### config.mk
export PLATFORM = ihp-sg13g2
export DESIGN_NAME = scan_loader
export DESIGN_NICKNAME = d
export VERILOG_FILES = /design/src/rtl/scan_loader.sv
export SDC_FILE = /design/constraint.sdc
export NUM_CORES = 1
export LEC_CHECK = 0
export BUFFER_PORTS_ARGS = -buffer_cell sg13g2_buf_1
export CAP_MARGIN = 30
export CELL_PAD_IN_SITES_DETAIL_PLACEMENT = 0
export CELL_PAD_IN_SITES_GLOBAL_PLACEMENT = 1
export CORE_AREA = 18 18 89 120
export CTS_CLUSTER_DIAMETER = 120
export DETAILED_ROUTE_END_ITERATION = 8
export DIE_AREA = 0 0 107 138
export HOLD_SLACK_MARGIN = 0.06
export PLACE_DENSITY = 0.87
export SLEW_MARGIN = 20
export SYNTH_ARGS = -nofsm -noshare
export SYNTH_HDL_FRONTEND = slang
export SYNTH_SLANG_ARGS = --single-unit
### constraint.sdc
create_clock -name clk -period 1.5 [get_ports clk]
set_input_delay 0.15 -clock clk [delete_from_list [all_inputs] [get_ports clk]]
set_output_delay 0.15 -clock clk [all_outputs]
set_load 0.02 [all_outputs]
### src/rtl/scan_loader.sv
// scan_loader: byte-stream to serial scan-chain master.
// A command selects a chain; BYTES_PER_CHAIN bytes are shifted out MSB first
// on sin/sclk, with CLK_DIV clk cycles per sclk half-period.
// Optional feature macro: SCAN_READBACK_EN -- when defined, sout is captured on
// every sclk rising edge and each completed byte is presented on byte_out with a
// one-cycle byte_out_valid pulse. When undefined, byte_out/byte_out_valid stay 0.
module scan_loader #(
    parameter int BYTES_PER_CHAIN = 22,
    parameter int BYTE_WIDTH      = 8,
    parameter int CLK_DIV         = 4
) (
    input  logic                  clk,
    input  logic                  rst,
    input  logic                  cmd_valid,
    output logic                  cmd_ready,
    input  logic [2:0]            cmd_addr,
    input  logic [BYTE_WIDTH-1:0] byte_in,
    input  logic                  byte_in_valid,
    output logic                  byte_in_ready,
    output logic [BYTE_WIDTH-1:0] byte_out,
    output logic                  byte_out_valid,
    output logic                  busy,
    output logic                  done,
    output logic                  sclk,
    output logic                  sin,
    output logic                  ssel,
    output logic [2:0]            saddr,
    input  logic                  sout
);

    localparam int DW   = (CLK_DIV > 1) ? $clog2(CLK_DIV) : 1;
    localparam int BITW = (BYTE_WIDTH > 1) ? $clog2(BYTE_WIDTH) : 1;
    localparam int BCW  = $clog2(BYTES_PER_CHAIN + 1);

    typedef enum logic [2:0] {
        ST_IDLE  = 3'd0,
        ST_LOAD  = 3'd1,
        ST_SHIFT = 3'd2,
        ST_TAIL  = 3'd3,
        ST_DONE  = 3'd4
    } state_t;

    state_t                state_q, state_d;
    logic [2:0]            addr_q, addr_d;
    logic [DW-1:0]         div_q, div_d;
    logic [BITW-1:0]       bit_q, bit_d;
    logic [BCW-1:0]        byte_cnt_q, byte_cnt_d;
    logic                  high_q, high_d;
    logic                  sclk_q, sclk_d;
    logic                  sin_q, sin_d;
    logic [BYTE_WIDTH-1:0] shreg_q, shreg_d;
    logic [BYTE_WIDTH-1:0] rx_q, rx_d;
    logic [BYTE_WIDTH-1:0] bo_q, bo_d;
    logic                  bov_q, bov_d;
    logic                  div_end_s;

`ifndef SCAN_READBACK_EN
    logic                  unused_sout_s;
    assign unused_sout_s = sout;
`endif

    assign div_end_s = (div_q == DW'(CLK_DIV - 1));

    // Next-state and datapath: counters advance only inside SHIFT/TAIL and are cleared explicitly.
    always_comb begin
        state_d    = state_q;
        addr_d     = addr_q;
        div_d      = div_q;
        bit_d      = bit_q;
        byte_cnt_d = byte_cnt_q;
        high_d     = high_q;
        sclk_d     = sclk_q;
        sin_d      = sin_q;
        shreg_d    = shreg_q;
        rx_d       = rx_q;
        bo_d       = bo_q;
        bov_d      = 1'b0;
        case (state_q)
            ST_IDLE: begin
                sclk_d = 1'b0;
                if (cmd_valid) begin
                    addr_d     = cmd_addr;
                    byte_cnt_d = '0;
                    state_d    = ST_LOAD;
                end else begin
                    state_d = ST_IDLE;
                end
            end
            ST_LOAD: begin
                sclk_d = 1'b0;
                if (byte_in_valid) begin
                    shreg_d = byte_in;
                    sin_d   = byte_in[BYTE_WIDTH-1];
                    div_d   = '0;
                    bit_d   = '0;
                    high_d  = 1'b0;
                    state_d = ST_SHIFT;
                end else begin
                    state_d = ST_LOAD;
                end
            end
            ST_SHIFT: begin
                if (!div_end_s) begin
                    div_d = div_q + DW'(1);
                end else if (!high_q) begin
                    // End of low half: raise sclk and sample the chain output.
                    div_d  = '0;
                    high_d = 1'b1;
                    sclk_d = 1'b1;
`ifdef SCAN_READBACK_EN
                    rx_d = {rx_q[BYTE_WIDTH-2:0], sout};
                    if (bit_q == BITW'(BYTE_WIDTH - 1)) begin
                        bo_d  = {rx_q[BYTE_WIDTH-2:0], sout};
                        bov_d = 1'b1;
                    end else begin
                        bov_d = 1'b0;
                    end
`endif
                end else if (bit_q == BITW'(BYTE_WIDTH - 1)) begin
                    // End of the last bit's high half: byte finished.
                    div_d      = '0;
                    high_d     = 1'b0;
                    sclk_d     = 1'b0;
                    byte_cnt_d = byte_cnt_q + BCW'(1);
                    if ((byte_cnt_q + BCW'(1)) < BCW'(BYTES_PER_CHAIN)) begin
                        state_d = ST_LOAD;
                    end else begin
                        state_d = ST_TAIL;
                    end
                end else begin
                    // Start the next bit's low half; sin moves only here.
                    div_d   = '0;
                    high_d  = 1'b0;
                    sclk_d  = 1'b0;
                    bit_d   = bit_q + BITW'(1);
                    shreg_d = {shreg_q[BYTE_WIDTH-2:0], 1'b0};
                    sin_d   = shreg_q[BYTE_WIDTH-2];
                end
            end
            ST_TAIL: begin
                sclk_d = 1'b0;
                if (div_end_s) begin
                    div_d   = '0;
                    state_d = ST_DONE;
                end else begin
                    div_d = div_q + DW'(1);
                end
            end
            ST_DONE: begin
                sclk_d  = 1'b0;
                state_d = ST_IDLE;
            end
            default: begin
                sclk_d  = 1'b0;
                state_d = ST_IDLE;
            end
        endcase
    end

    // State and datapath registers with synchronous reset taking priority.
    always_ff @(posedge clk) begin
        if (rst) begin
            state_q    <= ST_IDLE;
            addr_q     <= 3'd0;
            div_q      <= '0;
            bit_q      <= '0;
            byte_cnt_q <= '0;
            high_q     <= 1'b0;
            sclk_q     <= 1'b0;
            sin_q      <= 1'b0;
            shreg_q    <= '0;
            rx_q       <= '0;
            bo_q       <= '0;
            bov_q      <= 1'b0;
        end else begin
            state_q    <= state_d;
            addr_q     <= addr_d;
            div_q      <= div_d;
            bit_q      <= bit_d;
            byte_cnt_q <= byte_cnt_d;
            high_q     <= high_d;
            sclk_q     <= sclk_d;
            sin_q      <= sin_d;
            shreg_q    <= shreg_d;
            rx_q       <= rx_d;
            bo_q       <= bo_d;
            bov_q      <= bov_d;
        end
    end

    assign cmd_ready      = (state_q == ST_IDLE);
    assign byte_in_ready  = (state_q == ST_LOAD);
    assign busy           = (state_q != ST_IDLE);
    assign done           = (state_q == ST_DONE);
    assign ssel           = (state_q == ST_LOAD) || (state_q == ST_SHIFT) || (state_q == ST_TAIL);
    assign saddr          = ssel ? addr_q : 3'd0;
    assign sclk           = sclk_q;
    assign sin            = sin_q;
    assign byte_out       = bo_q;
    assign byte_out_valid = bov_q;

endmodule

-- After elaboration in Yosys (flattened, before gate mapping)
Cells that the tools add are included.
- flip-flop bits (word level): 26
- latch bits: 0
- memory bits (writable): 0
- bits in read-only memories: 0
- input port bits: 16
- output and inout port bits: 19
- logic and storage cells: 78
- memories kept: 0
- add/sub/neg operators: 3
- multipliers: 0
- div/mod/pow operators: 0
- magnitude comparators: 1
- equality and inequality tests: 13
- shift operators: 0
- muxes and demuxes: 36
- bitwise gates (word level): 1
- reductions and logical operators: 15
- operators with widths (operator ; count):
    two-way mux 7 bit ; 4
    two-way mux 3 bit ; 9
    two-way mux 5 bit ; 4
    inequality test 2 bit, second input constant ; 7
    one-hot mux 7 bit (2 select lines) ; 1
    one-hot mux 3 bit (4 select lines) ; 1
    one-hot mux 5 bit (2 select lines) ; 1
    AND reduction 5 bit ; 2
    two-way mux 1 bit ; 8
    two-way mux 2 bit ; 4
    equality test 3 x 2 -> 1 bit, second input constant ; 2
    equality test 3 bit, second input constant ; 2
    one-hot mux 3 bit (2 select lines) ; 1
    nonzero test 2 bit ; 3
    adder 5 x 1 -> 5 bit, second input constant ; 1
    < comparator 5 bit, second input constant ; 1
    one-hot mux 1 bit (2 select lines) ; 2
    one-hot mux 2 bit (2 select lines) ; 1
    AND reduction 2 bit ; 2
    AND reduction 4 bit ; 1
    OR reduction 2 bit ; 2
    adder 3 x 1 -> 3 bit, second input constant ; 1
    equality test 3 x 1 -> 1 bit, second input constant ; 1
    logical NOT 3 bit ; 1
    6 further kinds ; 7

-- Logic depth before layout (Yosys ltp)
Gate-level depths: netlist of run 1.
- depth after elaboration: 7
- gate-level depth with buffers: 7
- mapped depth without buffers: 4

-- Worst setup path after synthesis of run 1
OpenSTA, ideal clock, no wires.
- path type: register to register
- from: reg state_q[1]
- to: reg byte_cnt_q[3]
- setup time: 0.133 ns
- arrival: 0.956 ns
- slack: 0.411 ns
- stages on the path, launching flop included: 6
- period minus slack after synthesis: 1.089 ns
- cell sequence: dfrbpq_1 buf_8 nor3_1 nand2_2 a21oi_1 a221oi_1
- word-level cells in the longest chain between the ends: 3
- elaborated cells on any way between the ends: 9
- those cells by class: eq/ne: 5; mux: 1; reduce/logical: 3
- RTL lines (item ; RTL line ; text):
    from (decl) ; 43 ; state_t state_q, state_d;
    from (signal assigned) ; 176 ; state_q <= state_d;
    logical NOT 3 bit (*) ; - ;
    via cmd_ready ; 15 ; output logic cmd_ready,
    inequality test 2 bit (no source line) / nonzero test 2 bit (equally long branches) ; - ;
    AND reduction 5 bit (no source line) ; - ;
    to (signal assigned) ; 180 ; byte_cnt_q <= byte_cnt_d;
    to (decl) ; 47 ; logic [BCW-1:0] byte_cnt_q, byte_cnt_d;
Mark *: on every way through the listed nets, which the timed path passes. The rest lies on a longest branch.
A chain may end at the register's enable or synchronous reset.

-- Worst setup path in the final report of run 1
- from: reg state_q[0]
- to: reg byte_cnt_q[2]
- word-level cells in the longest chain between the ends: 3
- elaborated cells on any way between the ends: 9
- those cells by class: eq/ne: 5; mux: 1; reduce/logical: 3
- RTL lines (item ; RTL line ; text):
    equality test 3 x 2 -> 1 bit / logical NOT 3 bit (equally long branches) ; 78 ; case (state_q)
    inequality test 2 bit (no source line) / nonzero test 2 bit (equally long branches) ; - ;
    AND reduction 5 bit (no source line) ; - ;
Several ways; a longest one is shown, not always the timed one.

==> results_tabular.tex, run 1 <==
\begin{tabular}{lr}
\hline
Metric & Value \\
\hline
\multicolumn{2}{l}{\textbf{Floorplanning}} \\
\quad Placement row count & 26 \\
\quad Die area & 14770 µm² \\
\quad Vertical die dimension & approximately 140 µm \\
\quad Initial cell density of the core & 0.4186 \\
\quad Core area & between 6000 and 7000 µm² \\
\quad Tapcell Cnt & 0 \\
\quad Die X & $\sim$110 µm \\
\quad Number of placed I/O pins & 35 \\
\multicolumn{2}{l}{\textbf{Detailed routing}} \\
\quad DRC violation total after the first TritonRoute iteration & 80 \\
\quad Via total after detailed routing & about 1400 \\
\quad Remaining routing DRC violations & 0 \\
\quad WL final & 5009 µm \\
\quad Post-route antenna net violation count & 0 \\
\quad Total iterations of the first detailed-routing run & 4 \\
\quad Number of vias per cell & around 5.5 \\
\quad Drt wl/cell & between 15 and 20 µm \\
\multicolumn{2}{l}{\textbf{Setup path}} \\
\quad Worst setup SP type & flip-flop \\
\quad Classification of the worst setup path & flip-flop to flip-flop \\
\quad Highest fanout seen on the critical path & 8 \\
\quad Required time worst endpoint & 1.55 ns \\
\quad Endpoint class of the critical path & flip-flop \\
\quad Data arrival time of the critical path & about 1.3 ns \\
\multicolumn{2}{l}{\textbf{Global routing}} \\
\quad Wire length of the first global-routing pass & 8301 µm \\
\quad Number of global-route vias before repair & around 1400 \\
\quad Overall track demand over capacity in global routing & 0.05029 \\
\quad Largest net degree at the start of global routing & 9 \\
\quad Initial antenna violation count & 0 \\
\quad Grt ovf & 0 \\
\multicolumn{2}{l}{\textbf{Timing}} \\
\quad Slew at the pin closest to its max-slew limit & about 0.33 ns \\
\quad Worst-case headroom to the max-slew limit & 0.8702 \\
\quad Max Fclk & approximately 800 MHz \\
\quad Min Hold Slack & roughly 0.12 ns \\
\quad Worst setup skew after layout & around 0.0036 ns \\
\quad Max Slew Vio Count & 0 \\
\quad Pins over their fanout limit & 0 \\
\quad Final worst path period share & 0.8409 \\
\quad RSZ-0062 raised after global routing & no \\
\quad Total Neg Setup Slack & 0 ns \\
\quad Setup violation total in the final timing report & 0 \\
\quad Min Tclk post-route & roughly 1.3 ns \\
\quad Hold violation count in the final report & 0 \\
\quad Worst setup margin & 0.2386 ns \\
\multicolumn{2}{l}{\textbf{Pwr}} \\
\quad Relative contribution of combinational cells to total power & 0.103 \\
\quad Switching share of power & 0.1811 \\
\quad Sequential group share of total power & 0.698 \\
\quad Internal power & 1.135 mW \\
\quad Sw power & between 200 and 300 µW \\
\quad Leakage Power & $\sim$230 nW \\
\quad Clock network power share & 0.199 \\
\quad Total power divided by cell area & $\sim$420 nW/µm² \\
\quad Peak VDD IR & 3221 µV \\
\multicolumn{2}{l}{\textbf{Yosys}} \\
\quad Sequential fraction of the synthesis area & 0.4388 \\
\quad Cells after synthesis & roughly 200 \\
\quad Number of register bits inferred by synthesis & 26 \\
\quad Library cells used by synthesis & 27 \\
\quad Post-synthesis instance area & $\sim$2900 µm² \\
\quad Number of warnings printed during yosys synthesis & 1 \\
\quad Syn\_area\_per\_cell & 14.81 µm² \\
\multicolumn{2}{l}{\textbf{Outcome}} \\
\quad Outcome & finished, final reports clean \\
\multicolumn{2}{l}{\textbf{Clocking}} \\
\quad CTS sink count & 26 \\
\quad Number of H-tree branching levels & 2 \\
\quad Root Buffer & sg13g2\_buf\_4 \\
\quad Clock latency reported for the late side of the worst-skew pair & approximately 0.19 ns \\
\quad Clock-pin slew on the worst setup and hold paths & 0.05 ns \\
\quad Post CTS Setup Buffer Count & 0 \\
\quad Resized Gates After CTS & 0 \\
\quad Hold buffer count at CTS & 0 \\
\quad CTS Buf Count & 5 \\
\quad Maximum clock insertion buffer count & 2 \\
\quad TritonCTS clock tree & built \\
\multicolumn{2}{l}{\textbf{Cells and area}} \\
\quad Share of final-layout standard cells stronger than drive strength 1 & 0.04331 \\
\quad Net count of the finished layout & 270 \\
\quad Synth-to-layout area growth & 13.81\% \\
\quad Antenna diode instance count & 0 \\
\quad Post-route standard cell area excluding fillers & $\sim$3300 µm² \\
\quad Core occupancy in the finished layout & 0.4765 \\
\multicolumn{2}{l}{\textbf{Placed design}} \\
\quad Placer Congestion & between 0.4 and 0.5 \\
\quad Pre-CTS worst setup slack & about 0.24 ns \\
\quad Dpl cell area & between 3000 and 4000 µm² \\
\quad Detailed placement HPWL & slightly above 4000 µm \\
\quad IO buf count & 24 \\
\multicolumn{2}{l}{\textbf{Job}} \\
\quad Max capacitance violation total & 0 \\
\multicolumn{2}{l}{\textbf{Hold path}} \\
\quad Hold Path Class & primary input to flip-flop \\
\hline
\end{tabular}
[cell usage in the layout (no fill, tap or decap), types with 5 or more instances in the layout]
cell,instances
sg13g2_a21oi_1,21
sg13g2_a221oi_1,5
sg13g2_and2_1,7
sg13g2_buf_1,37
sg13g2_buf_4,5
sg13g2_dfrbpq_1,26
sg13g2_inv_1,15
sg13g2_mux2_1,9
sg13g2_nand2_1,14
sg13g2_nand3_1,13
sg13g2_nor2_1,8
sg13g2_nor2b_1,12
sg13g2_nor3_1,8
sg13g2_o21ai_1,17
sg13g2_tiehi,26
sg13g2_tielo,9
[final cells by class]
type | count | area, µm²
fill | 457 | 3631
multi-input combinational | 133 | 1326
sequential | 26 | 1274
timing repair buffer | 40 | 295.7
tie | 35 | 254.0
clock buffer | 5 | 72.58
inverter | 13 | 70.76
clock inverter | 2 | 10.89
[cell families after synthesis]
family | share of synthesized area
AND/OR/NAND/NOR | 0.2525
buffers and inverters | 0.09938
AO/OA/AOI/OAI | 0.1481
multiplexers | 0.05625
flip-flops | 0.4388
other | 0.005000
[synth_stat cells (all sizes together)]
library cell,n,area share
nor2,9,0.024
nand2b,1,0.0050
tielo,1,0.0025
a21o,1,0.0044
tiehi,1,0.0025
nand2,15,0.039
nand4,4,0.015
or4,1,0.0050
mux2,9,0.056
a221oi,5,0.025
or2,4,0.012
and4,2,0.010
nand3,13,0.041
nor3,8,0.025
and2,7,0.022
a21oi,21,0.066
nand3b,4,0.017
dfrbpq,26,0.44
nor2b,12,0.038
o21ai,17,0.053
buf,22,0.075
inv,13,0.024
[power groups by stage]
| stage | registers (mW) | logic, mW | clock network [mW] |
|---|---|---|---|
| final | 0.967 | 0.143 | 0.277 |
| after global routing | 0.967 | 0.162 | 0.310 |
| after CTS | 0.967 | 0.143 | 0.286 |
| after detailed placement | 0.981 | 0.142 | 0 |
| after global placement | 0.980 | 0.142 | 0 |
| after floorplan | 0.978 | 0.116 | 0 |
[registers in the layout, indices dropped and copies added, names as in the netlist]
| register | count |
|---|---|
| shreg_q | 7 |
| high_q | 1 |
| div_q | 2 |
| state_q | 3 |
| byte_cnt_q | 5 |
| sclk | 1 |
| bit_q | 3 |
| addr_q | 3 |
| sin | 1 |
[routing by layer]
metal	GRT usage	vias to the layer above	wire [µm]
Metal2	0.1346	603	2848
Metal1	-	767	-
Metal5	0	-	0
Metal3	0.07217	25	2058
Metal4	0	0	102
[worst paths after layout]
| path | slack, ns | startpoint | cells after the start | end |
|---|---|---|---|---|
| worst max register to register | 0.24 | state_q[0] | 8 | byte_cnt_q[2] |
| worst min-delay path | 0.12 | cmd_addr[0] | 3 | addr_q[0] |
| worst max-delay path | 0.24 | state_q[0] | 8 | byte_cnt_q[2] |
| worst min register to register | 0.30 | addr_q[2] | 2 | addr_q[2] |
[per-stage QoR]
stage	std cells	total power, mW
final	254	1.387
after floorplan	229	1.094
after global routing	254	1.440
after detailed placement	247	1.123
after CTS	254	1.396
after global placement	247	1.122
[critical path, cell delays in order (launching register included)]
cell and delay [ns]:
sg13g2_dfrbpq_1 0.20, sg13g2_buf_2 0.13, sg13g2_buf_2 0.14, sg13g2_inv_1 0.08, sg13g2_nand4_1 0.05, sg13g2_buf_1 0.14
sg13g2_buf_1 0.14, sg13g2_a21oi_1 0.08, sg13g2_a221oi_1 0.15
Power figures use the tool's default switching activity.
==> inputs of run 2 (changes only) <==
Settings changed: ABC_AREA from default to 1.
Clock period 1.5 ns to 1.3 ns, I/O delays scaled along.
==> results_tabular.tex, run 2 <==
\begin{tabular}{lr}
\hline
Metric & Value \\
\hline
\multicolumn{2}{l}{\textbf{Yosys}} \\
\quad Sequential fraction of the synthesis area & 0.4494 \\
\quad Library cells used by synthesis & 27 \\
\quad Number of warnings printed during yosys synthesis & 1 \\
\quad Cells after synthesis & $\sim$210 \\
\quad Number of register bits inferred by synthesis & 26 \\
\quad Prevailing post-synth register cell & sg13g2\_dfrbpq\_1 \\
\quad Top cells by area, synth & sg13g2\_dfrbpq\_1 45\%, sg13g2\_nor2\_1 9.5\%, sg13g2\_nand2\_1 7.9\% \\
\quad Syn\_area\_per\_cell & 13.31 µm² \\
\quad Most numerous cell types in the synthesized netlist & 37 x sg13g2\_nor2\_1, 31 x sg13g2\_nand2\_1, 26 x sg13g2\_dfrbpq\_1 \\
\quad Top-count cell post-synth & sg13g2\_nor2\_1 \\
\quad Fraction of post-synthesis cell area in the top cell type by area & 0.4494 \\
\quad Cell taking the most area after synthesis & sg13g2\_dfrbpq\_1 \\
\quad Post-synthesis instance area & 2834 µm² \\
\multicolumn{2}{l}{\textbf{Setup path}} \\
\quad Worst setup SP type & flip-flop \\
\quad Endpoint class of the critical path & flip-flop \\
\quad Data arrival time of the critical path & 1.21 ns \\
\quad Reg-to-reg setup timing slack & between 0.15 and 0.2 ns \\
\quad R2r endpoint & shreg\_q[2] \\
\quad Required time worst endpoint & between 1 and 1.5 ns \\
\quad Worst reg2reg startpoint & state\_q[1] \\
\quad Classification of the worst setup path & flip-flop to flip-flop \\
\quad Highest fanout seen on the critical path & 8 \\
\quad Reg2reg path depth & 8 \\
\multicolumn{2}{l}{\textbf{Timing}} \\
\quad Worst-case headroom to the max-slew limit & 0.9287 \\
\quad Pins over their fanout limit & 0 \\
\quad RSZ-0062 raised after global routing & no \\
\quad Setup violation total in the final timing report & 0 \\
\quad Slew at the pin closest to its max-slew limit & approximately 0.18 ns \\
\quad Max Fclk & 881.3 MHz \\
\quad Min Tclk post-route & between 1 and 1.5 ns \\
\quad Worst setup skew after layout & approximately 0.0032 ns \\
\quad Total Neg Setup Slack & 0 ns \\
\quad Max Slew Vio Count & 0 \\
\quad Hold violation count in the final report & 0 \\
\quad Final worst path period share & 0.8729 \\
\multicolumn{2}{l}{\textbf{Clocking}} \\
\quad Hold buffer count at CTS & 0 \\
\quad CTS Buf Count & 5 \\
\quad Number of H-tree branching levels & 2 \\
\quad TritonCTS clock tree & built \\
\quad Clock-pin slew on the worst setup and hold paths & 0.05 ns \\
\quad CTS sink count & 26 \\
\quad Maximum clock insertion buffer count & 2 \\
\quad Root Buffer & sg13g2\_buf\_4 \\
\quad Clock latency reported for the late side of the worst-skew pair & between 0.15 and 0.2 ns \\
\multicolumn{2}{l}{\textbf{Outcome}} \\
\quad Outcome & finished, final reports clean \\
\multicolumn{2}{l}{\textbf{Detailed routing}} \\
\quad Number of vias per cell & 4.832 \\
\quad Drt wl/cell & around 18 µm \\
\quad Remaining routing DRC violations & 0 \\
\quad WL final & between 4000 and 5000 µm \\
\quad Via total after detailed routing & between 1000 and 1500 \\
\quad Post-route antenna net violation count & 0 \\
\quad DRC violation total after the first TritonRoute iteration & 86 \\
\quad Total iterations of the first detailed-routing run & 4 \\
\multicolumn{2}{l}{\textbf{Floorplanning}} \\
\quad Placement row count & 26 \\
\quad Number of placed I/O pins & 35 \\
\quad Die X & around 110 µm \\
\quad Die area & around 15000 µm² \\
\quad Initial cell density of the core & 0.4087 \\
\quad Tapcell Cnt & 0 \\
\quad Vertical die dimension & about 140 µm \\
\quad Core area & approximately 7000 µm² \\
\multicolumn{2}{l}{\textbf{Pwr}} \\
\quad Relative contribution of combinational cells to total power & 0.339 \\
\quad Switching share of power & 0.3095 \\
\quad Sequential group share of total power & 0.541 \\
\quad Clock network power share & 0.120 \\
\quad Peak VDD IR & between 6000 and 7000 µV \\
\quad Internal power & $\sim$1.9 mW \\
\quad Sw power & roughly 830 µW \\
\quad Total power draw & 2.697 mW \\
\quad Total power divided by cell area & about 820 nW/µm² \\
\quad Leakage Power & around 230 nW \\
\multicolumn{2}{l}{\textbf{Cells and area}} \\
\quad Most flops, register & shreg\_q \\
\quad Share of final-layout standard cells stronger than drive strength 1 & 0.07326 \\
\quad Registers with the highest flip-flop counts & shreg\_q x7, byte\_cnt\_q x5 \\
\quad Most common cell after layout, fill and taps aside & sg13g2\_nor2\_1 \\
\quad Synth-to-layout area growth & 15.62\% \\
\quad Post-route standard cell area excluding fillers & roughly 3300 µm² \\
\quad Net count of the finished layout & between 200 and 300 \\
\quad Number of flip-flops in the largest register & 7 \\
\quad Leading cell types in the layout, fill and taps excluded & 37 x sg13g2\_nor2\_1, 34 x sg13g2\_buf\_1, 31 x sg13g2\_nand2\_1 \\
\quad Antenna diode instance count & 0 \\
\multicolumn{2}{l}{\textbf{Global routing}} \\
\quad Grt ovf & 0 \\
\quad Initial antenna violation count & 0 \\
\quad Number of global-route vias before repair & between 1000 and 1500 \\
\quad Wire length of the first global-routing pass & 8013 µm \\
\quad Metal4 Track Usage GR & 0 \\
\quad Metal3 track utilization from global routing & 0.07242 \\
\quad Grt peak-use layer & Metal2 \\
\quad Overall track demand over capacity in global routing & 0.04783 \\
\quad Metal2 demand-to-capacity share in global routing & 0.1233 \\
\quad Largest net degree at the start of global routing & 9 \\
\multicolumn{2}{l}{\textbf{Placed design}} \\
\quad Detailed placement HPWL & between 3000 and 4000 µm \\
\quad IO buf count & 24 \\
\quad Dpl cell area & 3192 µm² \\
\quad Placer Congestion & 0.4728 \\
\multicolumn{2}{l}{\textbf{Hold path}} \\
\quad Number of stages on the worst hold path & 3 \\
\quad Hold Path Class & primary input to flip-flop \\
\quad Hold\_sp & cmd\_addr[2] \\
\quad Hold EP & addr\_q[2] \\
\multicolumn{2}{l}{\textbf{Job}} \\
\quad Max capacitance violation total & 0 \\
\hline
\end{tabular}
==> run 2: changes by cell type after synthesis, sizes merged, moves of 4 or more <==
cell / previous run / this run
a221oi: 5 / 0
and2: 7 / 0
buf: 22 / 15
inv: 13 / 20
mux2: 9 / 0
nand2: 15 / 36
nand3: 13 / 19
nor2: 9 / 40
o21ai: 17 / 7
or2: 4 / 0
==> run 2: cell families after synthesis <==
| logic type | count (synthesis) | share of synthesized area |
|---|---|---|
| compound gates | 29 | 0.09475 |
| xor+xnor | 1 | 0.005122 |
| buf+inv | 35 | 0.09347 |
| flops | 26 | 0.4494 |
| other cells | 2 | 0.005122 |
| simple gates | 120 | 0.3521 |
==> run 2: worst max-delay path by stage <==
stage / startpoint / to / cells after the start
final: state_q[1] / shreg_q[2] / 8
after global routing: state_q[1] / shreg_q[1] / 8
after CTS: state_q[2] / shreg_q[0] / 7
after detailed placement: state_q[2] / shreg_q[0] / 7
after global placement: state_q[2] / shreg_q[3] / 7
after floorplan: state_q[0] / byte_cnt_q[0] / 8
==> run 2: power by group through the flow <==
| stage | Combinational, mW | Clock [mW] | Sequential, mW |
|---|---|---|---|
| after global placement | 0.909 | 0 | 1.47 |
| after floorplan | 0.726 | 0 | 1.46 |
| after CTS | 0.922 | 0.343 | 1.46 |
| after global routing | 1.04 | 0.379 | 1.47 |
| after detailed placement | 0.919 | 0 | 1.48 |
| final | 0.914 | 0.324 | 1.46 |
==> run 2: area by class of cell <==
class,instances,area [µm²]
Clock buffer,5,72.58
Clock inverter,2,10.89
Timing Repair Buffer,35,255.8
Sequential cell,26,1274
Inverter,20,128.8
Fill cell,458,3658
Tie cell,35,254.0
Multi-Input combinational cell,150,1281
==> run 2: repair_timing <==
item,4_1_cts,5_1_grt
setup endpoints to repair,0,6
setup buffers,0,0
resized for setup,0,1
==> run 2: metrics by stage <==
step	setup WS [ns]	utilization	cells	hold WS (ns)
after detailed placement	0.1221	0.4602	266	0.2833
after global placement	0.1409	0.4602	266	0.2795
after floorplan	0.2053	-	246	0.2678
after global routing	0.01785	0.4725	273	0.1264
after CTS	0.1121	0.4723	273	0.1323
final	0.1653	0.4725	273	0.1387
==> run 2: critical path, stage by stage, from the launching register on <==
cell and delay (ns):
sg13g2_dfrbpq_1 0.26, sg13g2_nand2_2 0.11, sg13g2_nor2_2 0.16, sg13g2_o21ai_1 0.10, sg13g2_buf_2 0.13, sg13g2_buf_1 0.10, sg13g2_nand3_1 0.05, sg13g2_nand2_1 0.05
sg13g2_nor2_1 0.06
==> run 2: per-layer routing <==
metal / vias to the layer above / part of all wire / wire (µm)
Metal4: 0 / 0.014 / 70
Metal5: - / 0 / 0
Metal3: 9 / 0.40 / 1961
Metal2: 535 / 0.58 / 2819
Metal1: 775 / - / -
